--- config.mk ---
export PLATFORM = asap7
export DESIGN_NAME = spi_slave_if
export DESIGN_NICKNAME = d
export VERILOG_FILES = /design/src/rtl/spi_slave_if.sv
export SDC_FILE = /design/constraint.sdc
export NUM_CORES = 1
export LEC_CHECK = 0
export ABC_AREA = 0
export BUFFER_PORTS_ARGS = -buffer_cell BUFx4_ASAP7_75t_R
export CAP_MARGIN = 20
export CORE_MARGIN = 1
export CORE_UTILIZATION = 30
export CORNER = TC
export CTS_CLUSTER_DIAMETER = 40
export DETAILED_ROUTE_END_ITERATION = 6
export GPL_TIMING_DRIVEN = 0
export PLACE_DENSITY = 0.52
export RECOVER_POWER = 25
export SYNTH_ARGS = -nofsm -noshare
export SYNTH_HDL_FRONTEND = slang
export SYNTH_SLANG_ARGS = --single-unit
--- constraint.sdc ---
# times in ps, capacitances in fF
create_clock -name clk -period 290 [get_ports clk]
set_input_delay 14.5 -clock clk [delete_from_list [all_inputs] [get_ports clk]]
set_output_delay 14.5 -clock clk [all_outputs]
set_load 10 [all_outputs]
--- src/rtl/spi_slave_if.sv ---
// SPI mode-0 responder: deserialises MOSI bytes to rx_data/rx_valid and serialises a
// one-deep transmit buffer onto MISO, with all SPI pins oversampled on clk.
module spi_slave_if #(
   parameter int unsigned SYNC_STAGES = 2,
   parameter logic [7:0]  IDLE_BYTE   = 8'h00
) (
   input  logic       clk,
   input  logic       rst,
   input  logic [7:0] tx_data,
   input  logic       tx_valid,
   output logic       tx_ready,
   output logic [7:0] rx_data,
   output logic       rx_valid,
   output logic       tx_underrun,
   output logic       frame_err,
   input  logic       SPI_sclk,
   input  logic       SPI_csn,
   input  logic       SPI_mosi,
   output logic       SPI_miso,
   output logic       SPI_miso_oe
);
   // state  | meaning
   // IDLE   | CSN high (or not yet re-armed); sclk/mosi ignored
   // ACTIVE | frame in progress; sampling on sclk rise, shifting on sclk fall
   typedef enum logic {ST_IDLE = 1'b0, ST_ACTIVE = 1'b1} state_t;

   state_t                 state_q, state_d;
   logic [SYNC_STAGES-1:0] sclk_sync_q, sclk_sync_d;
   logic [SYNC_STAGES-1:0] csn_sync_q, csn_sync_d;
   logic [SYNC_STAGES-1:0] mosi_sync_q, mosi_sync_d;
   logic [SYNC_STAGES-1:0] vld_q, vld_d;
   logic                   sclk_dly_q, sclk_dly_d;
   logic                   csn_dly_q, csn_dly_d;
   logic                   armed_q, armed_d;
   logic [7:0]             rx_sh_q, rx_sh_d;
   logic [7:0]             rx_data_q, rx_data_d;
   logic                   rx_valid_q, rx_valid_d;
   logic [7:0]             tx_sh_q, tx_sh_d;
   logic [7:0]             buf_q, buf_d;
   logic                   buf_full_q, buf_full_d;
   logic [2:0]             bit_cnt_q, bit_cnt_d;
   logic                   tx_underrun_q, tx_underrun_d;
   logic                   frame_err_q, frame_err_d;
   logic                   miso_q, miso_d;

   logic sclk_s, csn_s, mosi_s;
   logic sclk_rise, sclk_fall, csn_rise, csn_fall;
   logic load;

   assign sclk_s = sclk_sync_q[SYNC_STAGES-1];
   assign csn_s  = csn_sync_q[SYNC_STAGES-1];
   assign mosi_s = mosi_sync_q[SYNC_STAGES-1];

   assign sclk_rise = sclk_s & ~sclk_dly_q;
   assign sclk_fall = ~sclk_s & sclk_dly_q;
   assign csn_rise  = csn_s & ~csn_dly_q;
   // A fall only counts once a real high has been seen after reset, so a CSN
   // that was already low when reset released cannot start a frame.
   assign csn_fall  = armed_q & ~csn_s & csn_dly_q;

   always_comb begin
      sclk_sync_d   = {sclk_sync_q[SYNC_STAGES-2:0], SPI_sclk};
      csn_sync_d    = {csn_sync_q[SYNC_STAGES-2:0], SPI_csn};
      mosi_sync_d   = {mosi_sync_q[SYNC_STAGES-2:0], SPI_mosi};
      vld_d         = {vld_q[SYNC_STAGES-2:0], 1'b1};
      sclk_dly_d    = sclk_s;
      csn_dly_d     = csn_s;
      armed_d       = armed_q | (vld_q[SYNC_STAGES-1] & csn_s);
      state_d       = state_q;
      rx_sh_d       = rx_sh_q;
      rx_data_d     = rx_data_q;
      rx_valid_d    = 1'b0;
      tx_sh_d       = tx_sh_q;
      buf_d         = buf_q;
      buf_full_d    = buf_full_q;
      bit_cnt_d     = bit_cnt_q;
      tx_underrun_d = 1'b0;
      frame_err_d   = 1'b0;
      miso_d        = tx_sh_q[7];
      load          = 1'b0;

      case (state_q)
         ST_IDLE: begin
            if (csn_fall) begin
               state_d   = ST_ACTIVE;
               bit_cnt_d = 3'd0;
               load      = 1'b1;
            end
         end
         ST_ACTIVE: begin
            if (csn_rise) begin
               state_d     = ST_IDLE;
               frame_err_d = (bit_cnt_q != 3'd0);
               bit_cnt_d   = 3'd0;
            end else if (sclk_rise) begin
               rx_sh_d   = {rx_sh_q[6:0], mosi_s};
               bit_cnt_d = bit_cnt_q + 3'd1;
               if (bit_cnt_q == 3'd7) begin
                  rx_data_d  = {rx_sh_q[6:0], mosi_s};
                  rx_valid_d = 1'b1;
               end
            end else if (sclk_fall) begin
               if (bit_cnt_q != 3'd0) tx_sh_d = {tx_sh_q[6:0], 1'b0};
               else                   load    = 1'b1;
            end
         end
         default: state_d = ST_IDLE;
      endcase

      if (load) begin
         if (buf_full_q) begin
            tx_sh_d    = buf_q;
            buf_full_d = 1'b0;
         end else begin
            tx_sh_d       = IDLE_BYTE;
            tx_underrun_d = 1'b1;
         end
      end
      // Acceptance is gated by the pre-load fullness, so a byte taken in a load
      // cycle always lands in the buffer for the following byte slot.
      if (tx_valid && !buf_full_q) begin
         buf_d      = tx_data;
         buf_full_d = 1'b1;
      end
   end

   always_ff @(posedge clk) begin
      if (rst) begin
         state_q       <= ST_IDLE;
         sclk_sync_q   <= '0;
         csn_sync_q    <= '1;
         mosi_sync_q   <= '0;
         vld_q         <= '0;
         sclk_dly_q    <= 1'b0;
         csn_dly_q     <= 1'b1;
         armed_q       <= 1'b0;
         rx_sh_q       <= 8'h00;
         rx_data_q     <= 8'h00;
         rx_valid_q    <= 1'b0;
         tx_sh_q       <= 8'h00;
         buf_q         <= 8'h00;
         buf_full_q    <= 1'b0;
         bit_cnt_q     <= 3'd0;
         tx_underrun_q <= 1'b0;
         frame_err_q   <= 1'b0;
         miso_q        <= 1'b0;
      end else begin
         state_q       <= state_d;
         sclk_sync_q   <= sclk_sync_d;
         csn_sync_q    <= csn_sync_d;
         mosi_sync_q   <= mosi_sync_d;
         vld_q         <= vld_d;
         sclk_dly_q    <= sclk_dly_d;
         csn_dly_q     <= csn_dly_d;
         armed_q       <= armed_d;
         rx_sh_q       <= rx_sh_d;
         rx_data_q     <= rx_data_d;
         rx_valid_q    <= rx_valid_d;
         tx_sh_q       <= tx_sh_d;
         buf_q         <= buf_d;
         buf_full_q    <= buf_full_d;
         bit_cnt_q     <= bit_cnt_d;
         tx_underrun_q <= tx_underrun_d;
         frame_err_q   <= frame_err_d;
         miso_q        <= miso_d;
      end
   end

   assign tx_ready    = ~buf_full_q;
   assign rx_data     = rx_data_q;
   assign rx_valid    = rx_valid_q;
   assign tx_underrun = tx_underrun_q;
   assign frame_err   = frame_err_q;
   assign SPI_miso    = miso_q;
   assign SPI_miso_oe = (state_q == ST_ACTIVE);

endmodule

==> results of run 1 <==
[kinds of logic (layout without fill, tap and decap cells)]
kind of cell           after synthesis  in the layout
AOI/OAI and AO/OA                   51             51
DFF                                 51             51
buffers and inverters               41             94
and+or+nand+nor                     71             71
[synth_stat cells (all sizes together)]
| cell type | n |
|---|---|
| DFFHQN | 51 |
| INV | 28 |
| OA211 | 25 |
| NAND2 | 24 |
| BUF | 13 |
| NOR2 | 11 |
| OR3 | 10 |
| OA21 | 8 |
| AO21 | 7 |
| AND3 | 6 |
| AOI221 | 6 |
| OR4 | 6 |
| AND2 | 4 |
| OR2 | 4 |
| AND4 | 3 |
| AOI21 | 2 |
| AO32 | 1 |
| AOI211 | 1 |
| AOI22 | 1 |
| NAND3 | 1 |
| NOR3 | 1 |
| OR5 | 1 |
[final timing paths]
| check | startpoint | to | slack [ps] | cells past startpoint |
|---|---|---|---|---|
| min | rst | frame_err$_SDFF_PP0_ | 1 | 4 |
| max reg2reg | SPI_miso_oe$_SDFF_PP0_ | tx_sh_q[0]$_SDFFE_PP0P_ | 14 | 6 |
| min reg2reg | mosi_sync_q[0]$_SDFF_PP0_ | mosi_sync_q[1]$_SDFF_PP0_ | 44 | 1 |
| max | SPI_miso_oe$_SDFF_PP0_ | tx_sh_q[0]$_SDFFE_PP0P_ | 14 | 6 |
[through the flow]
| stage | hold slack, ps | area, µm² | setup slack (ps) | cells | utilization |
|---|---|---|---|---|---|
| after floorplan | 20.5 | 30.3 | 22.3 | 214 | - |
| after global placement | 45.2 | 35.2 | 23.2 | 313 | 0.362 |
| after detailed placement | 45.2 | 35.2 | 24.2 | 313 | 0.362 |
| after CTS | 0.0824 | 36.9 | 16.1 | 335 | 0.380 |
| after global routing | 0.412 | 37.0 | 9.14 | 339 | 0.381 |
| final | 1.17 | 37.0 | 13.8 | 339 | 0.381 |
[per-layer routing]
| metal | vias up | share of wire |
|---|---|---|
| M1 | 836 | - |
| M2 | 1038 | 0.45 |
| M3 | 59 | 0.47 |
| M4 | 16 | 0.048 |
| M5 | 0 | 0.027 |
| M6 | 0 | 0 |
| M7 | - | 0 |
[where the power goes]
part / switching [mW] / total [mW] / internal (mW)
registers: 0.00440 / 0.217 / 0.213
logic: 0.0178 / 0.0366 / 0.0187
clock network: 0.0674 / 0.0940 / 0.0266
[state kept, by name, indices dropped and copies added (netlist names)]
name         flops
SPI_miso         1
SPI_miso_oe      1
armed_q          1
bit_cnt_q        3
buf_full_q       1
buf_q            8
csn_dly_q        1
csn_sync_q       2
frame_err        1
mosi_sync_q      2
rx_data          8
rx_sh_q          7
rx_valid         1
sclk_dly_q       1
sclk_sync_q      2
tx_sh_q          8
tx_underrun      1
vld_q            2
[tightest hold or removal path, cell delays in order]
cell	delay (ps)
BUFx2	13
BUFx4	23
OR5x2	22
INVx1	7
[repair_timing]
action | CTS | global route
endpoints found under the setup margin | 0 | 0
hold endpoints to repair | 12 | 4
resized for setup | 0 | 0
hold buffers | 15 | 4
[area by class of cell]
class                      instances  area, µm²
inverter                          28       1.34
buffer                            13       1.22
tap                               72       2.10
clock buffer                       6      0.481
fill                             462       60.1
clock inverter                     1      0.117
timing repair buffer              46       4.05
sequential                        51       14.9
multi-input combinational        122       12.8
==> impl_summary.md, run 1 <==
Outcome
The run finished with clean final reports.

GRT
Entering global routing, the biggest net connects 16 pins. The total congestion overflow is 0. In the global route stage, M2 resource usage came out at 0.104.

In the global route stage, M3 resource usage came out at 0.0833. The most congested layer reported by global routing is M2. The overall global routing resource usage is 0.0447. The first-pass GRT wire length is 848 µm. The number of global-route vias before repair is 1825.

The global-route M4 utilization is 0.0168.

Setup path
The worst setup path is captured at a flip-flop. The type of element launching the critical path is a flip-flop. The highest-delay cell along the critical path is DFFHQNx1.

The class of the most critical setup path is flip-flop to flip-flop. The kind of cell adding the most delay to the critical path is simple AND/OR/NAND/NOR gates. The critical path goes through INVx6 > OR4x2 > AND3x1 > BUFx3 > OR4x1 > AOI21x1.

The worst path required time is 332 ps. On the worst path, the slowest cell contributes a delay of 90 ps. The critical path contains buffers and inverters numbering 2 combined. Data arrives at the worst endpoint at 318 ps.

Of all nets on the critical path, the largest fanout is 8.

Die
The floorplan step defined a core boundary enclosing 97.1 µm². In this run the core area contains 36 standard-cell rows. The initial standard-cell utilization of the core is 0.312. The number of primary I/O pins is 28. The total die area is 145 µm². In this run the horizontal extent of the chip is 12.1 µm.

The die is 12.1 µm tall.

Yosys
The cell count after synthesis is 214. The cell area after synthesis is 30.3 µm². For this run, the number of Yosys warnings is 1.

The register bit total from synthesis is 51. In the post-synthesis netlist, the biggest area contributors are DFFHQNx1, OA211x2, NAND2x1, AOI221x1, INVx1. Of the total synthesized cell area, the portion taken by XOR and XNOR cells is 0.

Of the total synthesized cell area, the portion taken by AND, OR, NAND and NOR gates is 0.217. The share of the synthesized area in compound gates (AO/OA/AOI/OAI) is 0.206. The adder and majority gate portion of the synthesized area is 0.

The biggest area consumer among synthesized cells is DFFHQNx1. In this run, distinct cell masters in the synthesized netlist total 30. Each instance of the synthesized netlist takes up on average 0.142 µm². The number of nets handed over by synthesis was 228. The combinational family with the most area after synthesis is simple AND/OR/NAND/NOR gates. The sequential area share after synthesis is 0.490. Of the post-synthesis cell area, the dominant cell type holds 0.490.

Finish
Leaving out fill and tap cells, the most frequent cells in the layout are DFFHQNx1, BUFx2, INVx1, OA211x2. Leaving out fill and tap cells, the most frequent cell in the layout is DFFHQNx1. Relative to the synthesized area, the layout overhead comes to 22.0%. The repair_antennas step left the layout with diodes totalling 0. In the final design database the tool counted 281 nets. The fraction of final layout cells with drive strength greater than 1 is 0.431.

Route
Detailed routing placed a total of 25 µm of wire on M4. Dividing the detail-routed wire length by the instance count gives 1.53 µm. After detailed routing, the number of vias per cell comes to 5.75.

The first routing iteration left 26 violations. The number of nets with antenna violations after detailed routing is 0. The routed design has 520 µm of wire. For this run, design rule violations remaining after detail routing come to 0. Before antenna repair, the detailed router went through 2 iterations. The routed design uses 244 µm of M3 wire. For this block, wires on M2 add up to 235 µm.

The final route contains 1949 vias.

Clocking
After clock tree synthesis, the clock-pin slew on the worst setup and hold paths is 44 ps. The maximum clock insertion buffer count is 2. The CTS tree is done. In this run the post-CTS setup repair buffer count came out at 0.

The number of clock sinks is 51. The clock tree synthesis step divided the H-tree into 2 levels. The tree is rooted in a BUFx2. Clock latency on the worst-skew pair, taken at its later pin, is 59 ps. Counting the buffers created by CTS gives 5.

Power and ir drop
In this run the power density over the cells is 9400 nW/µm². The total power is 348 µW. For this design the static power due to leakage is 34.8 nW. The worst-case IR drop observed on VDD is 2.39 mV.

Worst hold path
The min-delay analysis places its worst path in the category input port to flip-flop.

Timing
The timing-limited maximum frequency is 3620 MHz. The max-slew violation count is 0. Adding up every negative setup slack in the final design gives 0 ps. The clock skew after layout is 5.71 ps. The hold violation total from the final report came to 0. The worst slew slack as a fraction of its limit is 0.737. The worst path in the final design needs a cycle of 276 ps, including I/O delays and setup. The number of endpoints failing setup at the final stage is 0. The transition time at the pin with the least slew margin is 84.0 ps.

Setup repair after global routing left no endpoint under its margin. The share of the cycle needed by the critical path after routing is 0.952.

Job
The total of max-cap violations is 0.

Placement
The congestion estimate from routability-driven global placement came to 0.520. The wire-length estimate of the detail-placed layout is 367 µm. Buffers placed on the I/O ports in this run total 27.
No activity file was read; power rests on OpenSTA's default activity.
==> run 2: changes to the inputs <==
Settings changed: BUFFER_PORTS_ARGS -buffer_cell BUFx4_ASAP7_75t_R to -buffer_cell BUFx2_ASAP7_75t_R, RECOVER_POWER 25 to unset.
==> run 2 against run 1 <==
Clock power rose by 2%. Worst setup slack improved by 3.7 ps. Wire length rose by 3.1%. Count of clock-buffer cells in the layout did not move. Sequential share of layout area fell by 0.13 points. Utilization rose by 0.12 points. Combinational power barely moved. Sequential power barely moved. Critical path depth did not move. Sequential cell count did not move. Non-clock buffer count rose by 7.
==> impl_summary.md, run 2 (synthesis results as in run 1) <==
Clocking
The register clock-pin slew on the reported worst setup and hold paths is 47 ps (+2 ps). The clock buffer count from CTS is 5 (unchanged). The CTS tree is done. The number of setup buffers added after CTS is 0 (unchanged). The maximum clock insertion buffer count is 2 (unchanged). The number of levels the H-tree was split into was 2 (unchanged). In this run the clock root is driven by a BUFx2. The source-to-sink clock delay at the later pin of the worst-skew pair is 60 ps (about the same).

The number of clock sinks came to 51 (unchanged).

Die
The initial standard-cell utilization of the core is 0.312 (unchanged). The floorplan core area came to 97.1 µm² (unchanged). The overall die height came to 12.1 µm (unchanged).

The number of primary I/O pins is 28 (unchanged). The width of the die is 12.1 µm (unchanged). The total die area was 145 µm² (unchanged). The site row count is 36 (unchanged).

Power and ir drop
The maximum resistive drop on vdd is 2.32 mV (-2.9%). The internal power is 257 µW (-0.72%). The fraction of power consumed by sequential logic is 0.622 (-0.003). The share of power burned in the clock network is 0.274 (+0.004). The total power was 350 µW (+0.47%). The switching power summed over all nets is 93.1 µW (+3.9%). The static power due to leakage is 33.8 nW (-2.8%). The power density over cell area came to 9420 nW/µm² (+0.15%). The fraction of power consumed by combinational cells is 0.104 (about the same).

The switching share of power is 0.266 (+0.00876).

Setup path
The maximum fanout along the worst path is 8 (unchanged). The worst setup slack for register-to-register paths came to 18 ps (+4 ps). The worst path required time came to 333 ps (about the same). The arrival time reported for the critical path endpoint is 316 ps (-2 ps). The type of element launching the critical path is a flip-flop. The worst setup path is of the flip-flop to flip-flop kind. STA classifies the critical path endpoint as a flip-flop.

Route
The total length of routed wires is 536 µm (+3.1%). The number of remaining DRC errors is 0 (unchanged). The number of vias per cell is 5.78 (+0.60%). The wire length per cell after detailed routing was 1.54 µm (+0.70%). The number of iterations in the first detailed-routing pass was 3 (+1). The number of nets with antenna violations after detailed routing is 0 (unchanged). The number of violations reported at the end of detailed-routing iteration 0 is 55 (+110%).

The via count of the routed design came to 2007 (+3.0%).

Timing
The share of the cycle needed by the critical path after routing is 0.940 (-0.0129). Setup repair after global routing left no endpoint under its margin. The worst slew slack as a fraction of its limit is 0.734 (-0.00332). The transition time at the pin with the least slew margin was 85.1 ps (+1.06 ps). The hold violation total from the final report was 0 (unchanged). The clock skew after layout was 7.12 ps (+1.42 ps). The timing-limited maximum frequency is 3670 MHz (+1.4%).

The shortest period the worst path allows is 272 ps (-3.73 ps). The worst setup slack after layout is 17.5 ps (+3.73 ps). The total negative setup slack came to 0 ps (unchanged). The max-slew violation count is 0 (unchanged). The number of endpoints failing setup at the final stage was 0 (unchanged).

Placement
The minimum setup slack after placement is 25.8 ps (+1.68 ps). The total placed cells including tap cells was 313 (unchanged). The post-DP HPWL was 369 µm (+0.65%). The placer congestion estimate is 0.517 (-0.52%). The port buffer count came to 27 (unchanged).

Finish
The antenna diode instance count came to 0 (unchanged). The number of nets in the finished design is 288 (+2.5%). The fraction of final layout cells with drive strength greater than 1 is 0.447 (+0.0166). In the layout the commonest cells are BUFx2, DFFHQNx1, INVx1, OA211x2, NAND2x1. The library cell used most frequently in the layout, excluding fill and tap cells, is BUFx2. The post-layout instance count excluding filler cells is 347 (+2.4%).

From synthesis to final layout, the design area changed by 22.4%.

Job
The total of max-cap violations was 0 (unchanged).

GRT
The largest net degree at the start of global routing is 17 (+1). The overall global routing resource usage was 0.0465 (+0.00182). The number of global-route vias before repair is 1888 (+3.5%). The total congestion overflow is 0 (unchanged). The first-pass GRT wire length is 869 µm (+2.5%).

Worst hold path
The path class of the tightest hold or removal check is input port to flip-flop.

Outcome
The run finished with clean final reports.
[run 2: worst max-delay path: stages, from the launching register on]
cell and delay (ps):
DFFHQNx1 89, INVx6 17, OR4x2 51, AND3x1 19, BUFx3 26, OR4x1 42
AOI21x1 13
[run 2: layer usage]
metal	global-route usage	vias to the layer above	wire, µm
M4	0.0174	18	26
M6	0	0	0
M7	0	-	0
M5	0.0154	0	15
M2	0.107	1093	239
M3	0.0881	45	255
M1	-	851	-
[run 2: stage by stage]
step | hold slack (ps) | util | cell area (µm²)
2_1_floorplan | 20.5 | - | 30.3
3_3_place_gp | 37.4 | 0.354 | 34.4
3_5_place_dp | 37.3 | 0.354 | 34.4
4_1_cts | 2.50 | 0.382 | 37.1
5_1_grt | 0.302 | 0.382 | 37.1
6_report | 4.52 | 0.382 | 37.1
[run 2: power by group through the flow]
stage,clock network (mW),logic (mW),registers (mW)
after floorplan,0,0.0229,0.228
after global placement,0,0.0308,0.227
after detailed placement,0,0.0309,0.227
after CTS,0.0978,0.0367,0.218
after global routing,0.105,0.0385,0.218
final,0.0957,0.0364,0.218
[run 2: worst paths after layout]
path,endpoint,depth (start not counted),startpoint
hold reg to reg,mosi_sync_q[1]$_SDFF_PP0_,1,mosi_sync_q[0]$_SDFF_PP0_
setup / recovery,tx_sh_q[0]$_SDFFE_PP0P_,6,SPI_miso_oe$_SDFF_PP0_
hold / removal,csn_sync_q[0]$_SDFF_PP1_,4,SPI_csn
setup reg to reg,tx_sh_q[0]$_SDFFE_PP0P_,6,SPI_miso_oe$_SDFF_PP0_
[run 2: final cells by class]
class | instances | area (µm²)
fillers | 475 | 60.0
flip-flops and latches | 51 | 14.9
multi-input cells | 122 | 12.8
repair buffers | 53 | 3.86
well taps | 72 | 2.10
inverters | 28 | 1.34
plain buffers | 13 | 1.30
clock buffers | 6 | 0.437
clock inverters | 2 | 0.394
[run 2: repair_timing]
item,CTS,global route
endpoints found under the hold margin,13,0
endpoints found under the setup margin,0,0
hold buffers,26,0
resized for setup,0,0
==> run 3: changes to the inputs <==
==> constraint.sdc (replaced) <==
# times in ps, capacitances in fF
create_clock -name clk -period 290 [get_ports clk]
set_input_delay 87 -clock clk [delete_from_list [all_inputs] [get_ports clk]]
set_output_delay 87 -clock clk [all_outputs]
set_load 10 [all_outputs]
==> run 3 against run 2 <==
Register-to-register slack got worse by 2 ps. Count of clock-buffer cells in the layout unchanged. First-iteration DRC count increased by 9.1%. Clock power about the same. Total power decreased by 1.6%. Die area unchanged. Sequential power about the same. Sequential share of layout area increased by 2.1 points. Final cell count decreased by 7.2%. Maximum frequency decreased by 3.0%. Combinational power decreased by 15%. Highest routed layer unchanged.
==> impl_summary.md, run 3 (synthesis results as in run 1) <==
Power and ir drop
The fraction of power consumed by combinational cells is 0.089 (-0.015). The switching share of power came to 0.267 (+0.000401). The static power due to leakage was 32.3 nW (-4.6%).

The switching power summed over all nets is 91.8 µW (-1.5%). The fraction of power consumed by sequential logic is 0.632 (+0.010). The power density over cell area is 9730 nW/µm² (+3.4%). The maximum resistive drop on vdd is 2.32 mV (about the same). The share of power burned in the clock network is 0.278 (+0.004). The internal power is 252 µW (-1.7%).

Setup path
The arrival time reported for the critical path endpoint is 194 ps (-122 ps). The maximum fanout along the worst path is 7 (-1). The type of element launching the critical path is a flip-flop.

The worst path required time came to 203 ps (-130 ps). The element type at the critical path end is an output port. The class of the most critical setup path is flip-flop to output port.

Route
The number of vias per cell is 5.90 (+2.0%). The via count of the routed design is 1899 (-5.4%). The number of violations reported at the end of detailed-routing iteration 0 was 60 (+9.1%). The number of nets with antenna violations after detailed routing came to 0 (unchanged). The number of remaining DRC errors is 0 (unchanged).

Routed signal wires occupy layers up through M5. The wire length the detailed router placed on M2 is 233 µm (-2.5%). The sum of M4 wire segment lengths after detailed routing was 29 µm (+12%). The M3 wire length is 249 µm (-2.4%). The wire length per cell after detailed routing is 1.63 µm (+5.6%). The number of iterations in the first detailed-routing pass was 4 (+1). The total length of routed wires came to 525 µm (-2.1%).

Die
The overall die height is 12.1 µm (unchanged). The site row count is 36 (unchanged). The width of the die is 12.1 µm (unchanged). The total die area was 145 µm² (unchanged).

The floorplan core area is 97.1 µm² (unchanged). The number of primary I/O pins came to 28 (unchanged). The initial standard-cell utilization of the core was 0.312 (unchanged).

Clocking
The register clock-pin slew on the reported worst setup and hold paths was 47 ps (about the same). The number of clock sinks was 51 (unchanged). The number of levels the H-tree was split into is 2 (unchanged). The clock buffer count from CTS is 5 (unchanged).

The CTS tree is done. The maximum clock insertion buffer count is 2 (unchanged). The source-to-sink clock delay at the later pin of the worst-skew pair came to 60 ps (about the same). The tree is rooted in a BUFx2.

GRT
The number of global-route vias before repair is 1758 (-6.9%). The total congestion overflow came to 0 (unchanged). The largest net degree at the start of global routing is 17 (unchanged).

The overall global routing resource usage was 0.0450 (-0.00148). The first-pass GRT wire length is 835 µm (-3.9%).

Timing
The number of endpoints failing setup at the final stage is 0 (unchanged). The clock skew after layout came to 7.85 ps (+0.722 ps). The max-slew violation count was 0 (unchanged).

The hold violation total from the final report is 0 (unchanged). The share of the cycle needed by the critical path after routing is 0.968 (+0.0290). The total negative setup slack was 0 ps (unchanged). The transition time at the pin with the least slew margin is 84.4 ps (-0.702 ps). The worst slew slack as a fraction of its limit is 0.736 (+0.00219).

The timing-limited maximum frequency is 3560 MHz (-3.0%). The shortest period the worst path allows came to 281 ps (+8.40 ps). Setup repair after global routing left no endpoint under its margin.

Placement
The port buffer count was 27 (unchanged). The placer congestion estimate is 0.517 (unchanged). The post-DP HPWL was 369 µm (unchanged). The cell area after placement came to 34.4 µm² (unchanged).

The total placed cells including tap cells came to 313 (unchanged).

Finish
The fraction of final layout cells with drive strength greater than 1 is 0.396 (-0.0513). In the layout the commonest cells are DFFHQNx1, BUFx2, INVx1, OA211x2, NAND2x1. The number of nets in the finished design is 263 (-8.7%).

The area of all placed cells without fillers is 35.3 µm² (-4.8%). The area added between synthesis and finish is 16.5%. The share of the core filled with cells in the final layout is 0.364 (-0.0185).

The antenna diode instance count is 0 (unchanged). The library cell used most frequently in the layout, excluding fill and tap cells, is DFFHQNx1. The post-layout instance count excluding filler cells came to 322 (-7.2%).

Outcome
The run finished with clean final reports.

Worst hold path
The worst hold path belongs to the class input port to flip-flop.

Job
The total of max-cap violations was 0 (unchanged).
run 3: changes by cell type in the layout (fill, tap and decap cells not counted):
cell,change
BUFx2,-26
DFFHQNx2,+1
DFFHQNx1,-1
BUFx3,+1
run 3: layout make-up:
type	instances	area [µm²]
fill	470	61.8
sequential	51	14.9
multi-input combinational	122	12.8
tap	72	2.10
timing repair buffer	28	2.06
inverter	28	1.34
buffer	13	1.30
clock buffer	6	0.437
clock inverter	2	0.394
run 3: worst paths after layout:
path                                from                         to  slack (ps)  cells after the start
setup / recovery  SPI_miso_oe$_SDFF_PP0_                SPI_miso_oe           9                      2
hold / removal                  SPI_sclk  sclk_sync_q[0]$_SDFF_PP0_          40                      2
setup reg to reg  SPI_miso_oe$_SDFF_PP0_    tx_sh_q[0]$_SDFFE_PP0P_          15                      6
hold reg to reg         vld_q[0]$_DFF_P_        vld_q[1]$_SDFF_PP0_          43                      1
run 3: routing by layer:
metal  global-route usage  up-vias
M6                      0        0
M4                 0.0182       18
M2                  0.104     1024
M5                 0.0140        0
M3                 0.0842       56
M7                      0        -
M1                      -      801
run 3: through the flow:
step                power, mW  hold slack, ps  setup slack [ps]
floorplan               0.251            45.7              22.3
global placement        0.258            45.8              23.4
detailed placement      0.258            46.7              25.8
CTS                     0.347            36.9              7.48
global route            0.356            32.9             0.416
finish                  0.344            39.6              9.14
run 3: power groups by stage:
| stage | logic, mW | registers (mW) | clock network, mW |
|---|---|---|---|
| floorplan | 0.0229 | 0.228 | 0 |
| global placement | 0.0308 | 0.227 | 0 |
| detailed placement | 0.0309 | 0.227 | 0 |
| CTS | 0.0312 | 0.218 | 0.0978 |
| global route | 0.0326 | 0.218 | 0.105 |
| finish | 0.0308 | 0.218 | 0.0957 |
run 3: worst max-delay path, cell delays in order, from the launching register on:
cell	delay, ps
DFFHQNx2	80
INVx6	16
BUFx2	39
run 3: what timing repair did:
| item | in CTS | in global routing |
|---|---|---|
| setup buffers | 1 | 0 |
| hold buffers | 0 | 0 |
| setup endpoints to repair | 1 | 0 |
| resized for setup | 1 | 0 |
